<file path="src/rtl/led_matrix_pkg.sv">
// led_matrix_pkg: shared states and glyph geometry for the LED matrix scroller
package led_matrix_pkg;
  typedef enum logic [1:0] {IDLE, RUN, FLUSH} state_t;
  localparam int GLYPH_W = 8;
  localparam int ROWS = 8;
  localparam logic [7:0] BLANK = 8'hFF;
endpackage

</file>
<file path="src/rtl/led_matrix_scroller_decoder.sv">
// decoder8x8: combinational glyph lookup, bit 8*r+c = row r, column c
module decoder8x8
  import led_matrix_pkg::*;
(
  input  logic [7:0]  code,
  output logic [63:0] glyph
);
  always_comb begin
    glyph = code == BLANK ? 64'h0 :
            code == 8'd0  ? 64'h003C424242423C00 :
            code == 8'd1  ? 64'h0038101010181000 :
            code == 8'd2  ? 64'h00FF81818181FF00 :
            code == 8'd3  ? 64'h0018244242241800 : 64'h0;
  end
endmodule

</file>
<file path="src/rtl/led_matrix_scroller.sv">
// led_matrix_scroller: scrolls buffered glyph codes right-to-left across an 8x8 frame
module led_matrix_scroller
  import led_matrix_pkg::*;
#(
  parameter int DEPTH = 16,
  parameter int STEP_DIV = 2500000
) (
  input  logic                       clk,
  input  logic                       rst,
  input  logic                       wr_en,
  input  logic [$clog2(DEPTH)-1:0]   wr_addr,
  input  logic [7:0]                 wr_data,
  input  logic [$clog2(DEPTH+1)-1:0] msg_len,
  input  logic                       start,
  input  logic                       stop,
  input  logic                       pause,
  input  logic                       loop,
  output logic [63:0]                array,
  output logic                       busy,
  output logic                       done,
  output logic                       wrap
);
  localparam int AW = $clog2(DEPTH);
  localparam int LW = $clog2(DEPTH + 1);
  localparam int SW = $clog2(STEP_DIV);
  logic [7:0] msg_buf [DEPTH];
  state_t state, state_n;
  logic [LW-1:0] len, len_n;
  logic [AW-1:0] char_idx, char_n;
  logic [2:0] col_idx, col_n, flush_cnt, flush_n;
  logic [SW-1:0] step_cnt, step_n;
  logic [63:0] glyph, shifted, array_n;
  logic loop_r, loop_n, done_n, wrap_n, tick, last_char;
  decoder8x8 u_dec (.code(msg_buf[char_idx]), .glyph(glyph));
  always_ff @(posedge clk) if (wr_en) msg_buf[wr_addr] <= wr_data;
  assign busy = state != IDLE;
  always_comb begin
    tick = step_cnt == SW'(STEP_DIV - 1) && !pause;
    last_char = LW'(char_idx) + LW'(1) == len;
    for (int r = 0; r < ROWS; r++) begin
      shifted[GLYPH_W*r +: GLYPH_W-1] = array[GLYPH_W*r+1 +: GLYPH_W-1];
      shifted[GLYPH_W*r+GLYPH_W-1] = state == RUN && glyph[{r[2:0], col_idx}];
    end
    state_n = state;
    len_n = len;
    loop_n = loop_r;
    char_n = char_idx;
    col_n = col_idx;
    flush_n = flush_cnt;
    step_n = step_cnt;
    array_n = array;
    done_n = 1'b0;
    wrap_n = 1'b0;
    if (state == IDLE) begin
      array_n = '0;
      step_n = '0;
      if (start && msg_len != '0) begin
        state_n = RUN;
        len_n = msg_len > LW'(DEPTH) ? LW'(DEPTH) : msg_len;
        loop_n = loop;
        char_n = '0;
        col_n = '0;
      end
    end else if (stop) begin
      state_n = IDLE;
      array_n = '0;
      step_n = '0;
    end else if (!pause) begin
      step_n = tick ? '0 : step_cnt + 1'b1;
      if (tick) begin
        array_n = shifted;
        if (state == RUN) begin
          col_n = col_idx + 3'd1;
          if (col_idx == 3'd7) begin
            char_n = last_char ? '0 : char_idx + 1'b1;
            wrap_n = last_char && loop_r;
            if (last_char && !loop_r) begin
              state_n = FLUSH;
              flush_n = '0;
            end
          end
        end else begin
          flush_n = flush_cnt + 3'd1;
          if (flush_cnt == 3'd7) begin
            state_n = IDLE;
            done_n = 1'b1;
          end
        end
      end
    end
  end
  always_ff @(posedge clk) begin
    if (!rst) begin
      state <= IDLE;
      len <= '0;
      loop_r <= 1'b0;
      char_idx <= '0;
      col_idx <= '0;
      flush_cnt <= '0;
      step_cnt <= '0;
      array <= '0;
      done <= 1'b0;
      wrap <= 1'b0;
    end else begin
      state <= state_n;
      len <= len_n;
      loop_r <= loop_n;
      char_idx <= char_n;
      col_idx <= col_n;
      flush_cnt <= flush_n;
      step_cnt <= step_n;
      array <= array_n;
      done <= done_n;
      wrap <= wrap_n;
    end
  end
endmodule

</file>
<file path="config.mk">
export PLATFORM = ihp-sg13g2
export DESIGN_NAME = led_matrix_scroller
export DESIGN_NICKNAME = d
export VERILOG_FILES = /design/src/rtl/led_matrix_pkg.sv /design/src/rtl/led_matrix_scroller_decoder.sv /design/src/rtl/led_matrix_scroller.sv
export SDC_FILE = /design/constraint.sdc
export NUM_CORES = 1
export LEC_CHECK = 0
export CORE_MARGIN = 22
export CORE_UTILIZATION = 45
export CTS_CLUSTER_DIAMETER = 40
export CTS_CLUSTER_SIZE = 6
export DETAILED_ROUTE_END_ITERATION = 12
export DONT_BUFFER_PORTS = 1
export PLACE_DENSITY = 0.75
export SETUP_SLACK_MARGIN = 0.5
export SLEW_MARGIN = 0
export SYNTH_ARGS = -nofsm -noshare
export SYNTH_HDL_FRONTEND = slang
export SYNTH_HIERARCHICAL = 1
export SYNTH_SLANG_ARGS = --single-unit
export TNS_END_PERCENT = 50
</file>
<file path="constraint.sdc">
create_clock -name clk -period 2.45 [get_ports clk]
set_clock_uncertainty 0.1 [all_clocks]
set_input_delay 0.1225 -clock clk [delete_from_list [all_inputs] [get_ports clk]]
set_output_delay 0.1225 -clock clk [all_outputs]
set_load 0.01 [all_outputs]
</file>
## After elaboration in Yosys (flattened, before gate mapping)

Memories as Yosys holds them, arrays and structs flattened. A register that Yosys moved wholly into a read port is not among the register bits.
Index checks and enable logic that the tools add are counted.

| storage, ports and cells | value |
|---|---|
| memories kept | 1 |
| output and inout port bits | 67 |
| latch bits | 0 |
| logic and storage cells | 135 |
| register bits after elaboration | 106 |
| input port bits | 24 |
| bits in writable memories | 128 |
| ROM bits | 0 |

| cells by class | value |
|---|---|
| eq/ne operators | 17 |
| divide/modulo/power cells | 0 |
| add/sub/neg operators | 5 |
| bitwise gates (word level) | 7 |
| $mul | 0 |
| reduce and logical (&&, ||, !) cells | 32 |
| $lt $le $gt $ge | 9 |
| mux-type cells | 54 |
| shift operators | 0 |

Memories:

| memory | words | bits a word | rd ports | clocked after Yosys merged registers in | wr ports | RTL line | source |
|---|---|---|---|---|---|---|---|
| msg_buf | 16 | 8 | 1 | 1 | 1 | led_matrix_scroller.sv:26 | `logic [7:0] msg_buf [DEPTH];` |

Operators by type and width:

| operator | count |
|---|---|
| 64-bit two-way mux | 4 |
| 53-bit two-way mux | 1 |
| 4-bit two-way mux | 10 |
| 6-bit by 7-bit less-than comparator with 1-bit output, second input constant | 4 |
| 3-bit two-way mux | 9 |
| 1-bit binary-select mux with 3-bit select | 8 |
| 22-bit by 1-bit adder with 22-bit output, second input constant | 1 |
| 22-bit == test, second input constant | 1 |
| 22-bit two-way mux | 1 |
| 2-bit two-way mux | 9 |
| 6-bit AND reduction | 3 |
| 8-bit by 2-bit == test with 1-bit output, second input constant | 2 |
| 5-bit by 7-bit less-than comparator with 1-bit output, second input constant | 2 |
| 1-bit logical AND | 12 |
| 1-bit two-way mux | 11 |
| 2-bit by 1-bit inequality test with 1-bit output, second input constant | 5 |
| 8-bit by 1-bit == test with 1-bit output, second input constant | 1 |
| 8-bit == test, second input constant | 1 |
| 8-bit zero test | 1 |
| 4-bit by 2-bit inequality test with 1-bit output, second input constant | 2 |
| 2-bit nonzero test | 4 |
| 3-bit by 7-bit less-than comparator with 1-bit output, second input constant | 1 |
| 4-bit by 7-bit less-than comparator with 1-bit output, second input constant | 1 |
| 1-bit NOT | 7 |
| other kinds (19) | 23 |

## Longest topological paths before layout

Gate-level depths: netlist of the first run.

| depth | value |
|---|---|
| word-level depth | 11 |
| gate-level depth with buffers | 12 |
| mapped depth without buffers | 8 |

## Cells and area by module

The synthesis of the first run kept the hierarchy.

By module, submodules not included:

| module | cells an instance | area an instance (um^2) | sequential area each (um^2) | times used |
|---|---|---|---|---|
| led_matrix_scroller | 1005 | 21252.1 | 11659.3 | 1 |
| decoder8x8 | 74 | 633.2 | 0.0 | 1 |

## Least setup slack after synthesis of the first run

Ideal clock, no wire load.

| path | value |
|---|---|
| path kind | register to register |
| from | register with a tool-made name |
| to | register array[15] |
| arrival | 2308 ps |
| setup time | 126 ps |
| cell stages (with the launch flop) | 13 |
| buffers on the path | 4 |
| path slack | -85 ps |
| required time | 2224 ps |
| cells stage by stage | dfrbpq_1 > buf_1 > buf_1 > mux4_1 > mux4_1 > or4_1 > buf_4 > nor4_2 > buf_1 > mux4_1 > mux2_1 > nand3_1 > a21oi_1 |

RTL lines:

| what | RTL line | source |
|---|---|---|
| to (signal assigned) | led_matrix_scroller.sv:112 | `array <= array_n;` |
| to (decl) | led_matrix_scroller.sv:18 | `output logic [63:0] array,` |

==> results.sh, run 1 <==
export IMPL_status="finished clean"
export IMPL_path_max_fanout=6
export IMPL_slew_headroom_pct=73.3
export IMPL_final_hold_viol_count=0
export IMPL_antenna_cells=0
export IMPL_clk_transition_reported_paths_ps=20
export IMPL_worst_ir_drop_vdd_uv=8950
export IMPL_totalPowerFinal_mw=12.2
export IMPL_drc=0
export IMPL_tritoncts="built"
export IMPL_report_final_slew_viol_count=0
export IMPL_filler_cell_count=2402
export IMPL_cts_htree_levels=3
export IMPL_postLayoutCellArea_um2=26700
export IMPL_routed_wirelength_um=37000
export IMPL_tap_count=0
export IMPL_total_gr_overflow=0
export IMPL_synthDistinctLibCells=32
export IMPL_layout_drive_gt1_share_pct=10.2
export IMPL_floorplan_die_width_um=265
export IMPL_min_period_ps=2100
export IMPL_criticalPathCategory="reg -> reg"
export IMPL_io_pins=91
export IMPL_cp_top_family="multiplexers"
export IMPL_max_capacitance_violation_count=0
export IMPL_p_per_area_nw_per_um2=459
export IMPL_vias_per_cell=5.66
export IMPL_setup_tns_final_ps=0
export IMPL_finalCritPeriodShare_pct=85.9
export IMPL_die_area_um2=70000
export IMPL_grt_antenna_before_repair=0
export IMPL_number_of_global_route_vias_before_repair=8083
export IMPL_cts_root_buf="sg13g2_buf_8"
export IMPL_fmax_ghz=0.475
export IMPL_timing_critical_path_mode_cell="sg13g2_mux4_1"
export IMPL_critPathBufInv=3
export IMPL_dr_pass1_iters=4
export IMPL_dieHeight_um=265
export IMPL_drt_wirelength_per_cell_um=27.1
export IMPL_detailed_place_area_um2=22700
export IMPL_leakage_nw=1560
export IMPL_syn_area_per_cell_um2=20.3
export IMPL_insertion_delay_ps=330
export IMPL_numPortBuffers=0
export IMPL_layout_core_utilization_pct=55.3
export IMPL_count_of_routing_violations_after_the_opening_detailed_route_iteration=304
export IMPL_initial_core_util_pct=45.3
export IMPL_cts_made_buffers=65
export IMPL_flip_flop_and_latch_count_after_synthesis=238
export IMPL_setup_viol=0
export IMPL_timing_critical_path_required_ps=2540
export IMPL_rows=58
export IMPL_worst_margin_slew_ps=670
export IMPL_fin_nets=1347
export IMPL_grt_setup_unrepaired="yes"
export IMPL_grt_max_degree=18
export IMPL_cp_cell_sequence="buf_8 -> mux4_1 -> mux4_1 -> or4_2 -> buf_8 -> nor4_2 -> buf_2 -> mux4_1 -> mux2_1 -> nand3_1 -> a21oi_1"
export IMPL_synth_sequential_area_ratio_pct=53.3
export IMPL_setup_worst_path_start_class="register"
export IMPL_detailroute_via_count=7710
export IMPL_area_of_the_core_um2=48300
export IMPL_grt_util_overall_pct=6.82
export IMPL_worst_path_max_delay_cell="sg13g2_or4_2"
export IMPL_synth_warning_count=4
export IMPL_clockBufferDepth=3
export IMPL_end_kind="register"
export IMPL_slowest_delay_ps=310
export IMPL_postRouteAntennaNets=0
export IMPL_place_gp_congestion=0.513
export IMPL_area_growth_syn_to_layout_pct=22.0
export IMPL_numClockSinks=238
export IMPL_synthesis_area_um2=21900
export IMPL_synth_cells=1079
export IMPL_number_of_max_fanout_violations_in_the_final_report=0
export IMPL_crit_arrival_ps=2200
export IMPL_grt_pass1_wl_um=56500
export IMPL_place_detailed_hpwl_um=26200
export IMPL_worst_hold_path_type="in -> reg"
## cells in the mapped netlist
cell	n	area, um2
sg13g2_tielo	1	7.26
sg13g2_buf_1	184	1340
sg13g2_buf_2	18	163
sg13g2_xor2_1	13	189
sg13g2_nand2b_1	14	127
sg13g2_nor3_1	14	127
sg13g2_a21oi_1	75	680
sg13g2_buf_8	1	23.6
sg13g2_and2_1	15	136
sg13g2_nor4_2	7	152
sg13g2_nor2b_1	17	154
sg13g2_o21ai_1	9	81.6
sg13g2_mux4_1	56	2130
sg13g2_nand3_1	28	254
sg13g2_buf_4	4	58.1
sg13g2_and4_1	2	29.0
sg13g2_nand4_1	13	142
sg13g2_nor2_1	42	305
sg13g2_or4_1	1	14.5
sg13g2_or2_1	3	27.2
sg13g2_and3_1	3	38.1
sg13g2_tiehi	1	7.26
sg13g2_nand2_1	137	994
sg13g2_nand3b_1	6	76.2
sg13g2_nor4_1	5	54.4
sg13g2_dfrbpq_1	238	11700
sg13g2_or3_1	4	50.8
sg13g2_mux2_1	144	2610
sg13g2_inv_1	11	59.9
sg13g2_nor3_2	2	32.7
sg13g2_xnor2_1	8	116
sg13g2_a221oi_1	3	43.5
## worst reg2reg max path, stage by stage (launching register included)
cell and delay, ps:
sg13g2_dfrbpq_2 220, sg13g2_buf_8 110, sg13g2_mux4_1 240, sg13g2_mux4_1 210
sg13g2_or4_2 310, sg13g2_buf_8 110, sg13g2_nor4_2 130, sg13g2_buf_2 130
sg13g2_mux4_1 160, sg13g2_mux2_1 90, sg13g2_nand3_1 80, sg13g2_a21oi_1 90
## cell type report
type | count | area, um2 | area share, %
Tie cell | 261 | 1890 | 7.10
Timing Repair Buffer | 125 | 1300 | 4.87
Clock inverter | 33 | 254 | 0.952
Multi-Input combinational cell | 621 | 8580 | 32.2
Clock buffer | 73 | 2940 | 11.0
Sequential cell | 238 | 11700 | 43.7
Inverter | 11 | 59.9 | 0.224
## metal layers
layer   GRT usage, %  routed length (um)  vias up
Metal4        0.0438                 892        0
Metal2          17.1               19600     3431
Metal1             -                   -     4138
Metal3          10.8               16500      141
Metal5             0                   0        -
## cells by family after synthesis
logic type | Yosys count | share of synthesized area (%)
buffers and inverters | 218 | 7.49
XOR/XNOR | 21 | 1.39
flip-flops | 238 | 53.3
AO/OA/AOI/OAI | 87 | 3.68
other | 2 | 0.0663
AND/OR/NAND/NOR | 313 | 12.4
multiplexers | 200 | 21.7
## placed cells by master, fill, tap and decap left out, types with 5 or more instances in the layout
cell type / n
sg13g2_nand3b_1: 6
sg13g2_inv_4: 11
sg13g2_and2_1: 15
sg13g2_tiehi: 238
sg13g2_inv_1: 25
sg13g2_xnor2_1: 8
sg13g2_o21ai_1: 9
sg13g2_tielo: 23
sg13g2_nand2_1: 137
sg13g2_dfrbpq_1: 236
sg13g2_nor2b_1: 17
sg13g2_buf_8: 27
sg13g2_nand4_1: 13
sg13g2_nor4_2: 7
sg13g2_nand3_1: 28
sg13g2_nor4_1: 5
sg13g2_a21oi_1: 75
sg13g2_dlygate4sd3_1: 18
sg13g2_xor2_1: 13
sg13g2_mux4_1: 56
sg13g2_nand2b_1: 14
sg13g2_mux2_1: 144
sg13g2_buf_4: 5
sg13g2_inv_2: 8
sg13g2_nor2_1: 42
sg13g2_nor3_1: 13
sg13g2_buf_2: 16
sg13g2_buf_16: 56
sg13g2_buf_1: 76
## final timing paths
kind,slack [ps],depth (start not counted),from,endpoint
setup / recovery,350,11,register,array[31]
hold / removal,60,4,msg_len[0],state[0]
setup reg to reg,350,11,register,array[31]
hold reg to reg,210,2,step_cnt[0],step_cnt[0]
## flip-flops by register name, indices dropped and copies added, names as in the netlist, named ones only
signal and count:
done 1, len 5, flush_cnt 3, state 2, col_idx 3, msg_buf 128
array 64, char_idx 4, step_cnt 22, wrap 1, loop_r 1
## repair_timing
item,CTS,global route
gates resized for setup,36,4
hold buffers,18,0
endpoints found under the hold margin,153,0
pin swaps,10,4
setup endpoints to repair,22,36
setup buffers,14,4
## where the power goes
group | switching, mW | internal [mW] | total [mW]
Sequential | 0.183 | 5.89 | 6.07
Clock | 1.57 | 3.87 | 5.45
Combinational | 0.275 | 0.450 | 0.726
## per-stage QoR
step | std cells | hold WS (ps) | worst slack, ps
CTS | 1339 | 32.4 | 330
detailed placement | 1201 | 136 | 87.2
global route | 1362 | 49.8 | 253
global placement | 1201 | 133 | 187
finish | 1362 | 57.7 | 345
floorplan | 1338 | 144 | 303
(Power assumes the default switching activity.)
==> run 2: changes to the inputs <==
clock period = 1.78 ns   (was 2.45 ns; I/O delays follow)
==> results.sh, run 2 (same netlist as run 1, synthesis figures left out) <==
export IMPL_multi_input_comb_area_um2=9350
export IMPL_rows=58
export IMPL_layout_setup_ws_ps=-317
export IMPL_grt_setup_unrepaired="yes"
export IMPL_initial_core_util_pct=45.3
export IMPL_path_max_fanout=6
export IMPL_post_layout_nonfiller_instances=1476
export IMPL_drt_wirelength_per_cell_um=28.3
export IMPL_timing_critical_path_required_ps=1870
export IMPL_r2r_cells=12
export IMPL_setup_worst_path_start_class="register"
export IMPL_regToRegSetupSlack_ps=-320
export IMPL_detailroute_via_count=8466
export IMPL_final_cell_mix="sg13g2_tiehi (238), sg13g2_dfrbpq_1 (228), sg13g2_buf_1 (152)"
export IMPL_report_final_slew_viol_count=0
export IMPL_grt_antenna_before_repair=0
export IMPL_setup_viol=6
export IMPL_cts_made_buffers=58
export IMPL_detailedPlace_worstSlack_ps=-390
export IMPL_routed_wirelength_um=41800
export IMPL_finalCritPeriodShare_pct=118
export IMPL_numPortBuffers=0
export IMPL_max_flop_register="msg_buf"
export IMPL_largest_registers="msg_buf (128), array (64), step_cnt (22)"
export IMPL_die_area_um2=70000
export IMPL_grt_pass1_wl_um=61600
export IMPL_crit_arrival_ps=2180
export IMPL_antenna_cells=0
export IMPL_status="finished, violations left"
export IMPL_insertion_delay_ps=330
export IMPL_cts_htree_levels=3
export IMPL_place_gp_congestion=0.521
export IMPL_min_period_ps=2100
export IMPL_vias_per_cell=5.74
export IMPL_dieHeight_um=265
export IMPL_count_of_routing_violations_after_the_opening_detailed_route_iteration=401
export IMPL_postRouteAntennaNets=0
export IMPL_tritoncts="built"
export IMPL_grt_max_degree=18
export IMPL_max_capacitance_violation_count=0
export IMPL_area_growth_syn_to_layout_pct=34.8
export IMPL_end_kind="register"
export IMPL_cts_root_buf="sg13g2_buf_8"
export IMPL_leakage_nw=1440
export IMPL_violated_checks="setup timing"
export IMPL_number_of_global_route_vias_before_repair=8645
export IMPL_area_of_the_core_um2=48300
export IMPL_slew_headroom_pct=86.4
export IMPL_drc=0
export IMPL_fin_nets=1468
export IMPL_hold_path_depth=4
export IMPL_numClockSinks=238
export IMPL_io_pins=91
export IMPL_tap_count=0
export IMPL_place_detailed_hpwl_um=26600
export IMPL_filler_cell_count=2189
export IMPL_worst_ir_drop_vdd_uv=9390
export IMPL_final_hold_viol_count=0
export IMPL_criticalPathCategory="reg -> reg"
export IMPL_most_common_cell_after_layout_fill_and_taps_aside="sg13g2_tiehi"
export IMPL_grt_util_overall_pct=7.45
export IMPL_largest_register_ff_count=128
export IMPL_number_of_max_fanout_violations_in_the_final_report=0
export IMPL_floorplan_die_width_um=265
export IMPL_dpl_cell_count=1287
export IMPL_hp_start="msg_len[0]"
export IMPL_layout_drive_gt1_share_pct=24.1
export IMPL_clockBufferDepth=3
export IMPL_fmax_ghz=0.477
export IMPL_whs_endpoint="state[0]"
export IMPL_clk_transition_reported_paths_ps=20
export IMPL_rr_endpoint="array[23]"
export IMPL_p_per_area_nw_per_um2=566
export IMPL_dr_pass1_iters=4
export IMPL_total_gr_overflow=0
export IMPL_seqCellArea_um2=11700
export IMPL_worst_margin_slew_ps=342
export IMPL_worst_hold_path_type="in -> reg"
-- run 2: cell types whose count changed in the layout (fill, tap and decap cells not counted), sizes merged --
| cell | delta |
|---|---|
| inv | -10 |
| dlygate4sd3 | +3 |
| buf | +121 |
-- run 2: worst max-delay path by stage --
stage | endpoint | slack, ps | start
finish | array[23] | -320 | register
global route | array[23] | -450 | register
CTS | array[39] | -300 | register
detailed placement | array[23] | -390 | register
global placement | array[39] | -330 | register
floorplan | array[55] | -370 | register
-- run 2: power by group --
| part | switching (mW) | internal, mW |
|---|---|---|
| sequential | 0.249 | 8.11 |
| clock | 2.06 | 5.12 |
| combinational | 0.441 | 0.719 |
| total | 2.75 | 13.9 |
-- run 2: critical path: stages, from the launching register on --
cell	delay, ps
sg13g2_dfrbpq_2	210
sg13g2_buf_8	100
sg13g2_mux4_1	240
sg13g2_mux4_1	190
sg13g2_or4_1	300
sg13g2_buf_8	120
sg13g2_buf_1	70
sg13g2_nor4_2	80
sg13g2_buf_2	120
sg13g2_mux4_1	170
sg13g2_mux2_1	100
sg13g2_nand3_1	70
sg13g2_a21oi_1	80
-- run 2: area by class of cell --
class | instances | area share [%]
Inverter | 11 | 0.215
Multi-Input combinational cell | 621 | 31.7
Clock inverter | 23 | 0.517
Sequential cell | 238 | 39.6
Clock buffer | 69 | 9.65
Tie cell | 261 | 6.42
Timing Repair Buffer | 253 | 11.9
-- run 2: stage by stage --
| step | utilization, % | hold WS (ps) | area, um2 | setup TNS [ps] | power (mW) |
|---|---|---|---|---|---|
| 2_1_floorplan | - | 111 | 24300 | -2160 | 9.13 |
| 3_3_place_gp | 48.9 | 102 | 23600 | -1880 | 9.37 |
| 3_5_place_dp | 48.9 | 106 | 23600 | -2250 | 9.40 |
| 4_1_cts | 59.6 | 13.6 | 28800 | -1740 | 16.7 |
| 5_1_grt | 61.1 | 48.8 | 29500 | -2450 | 17.1 |
| 6_report | 61.1 | 32.6 | 29500 | -1750 | 16.7 |
-- run 2: what timing repair did --
action / in CTS / in global routing
gates resized for setup: 219 / 65
endpoints found under the hold margin: 152 / 0
hold buffers: 21 / 0
pin swaps: 98 / 79
setup buffers: 43 / 14
endpoints found under the setup margin: 104 / 100
-- run 2: per-layer routing --
metal	vias up	routed length, um	GRT usage [%]
Metal1	4386	-	-
Metal2	3878	22800	19.3
Metal3	202	17700	11.3
Metal4	0	1310	0.150
Metal5	-	0	0
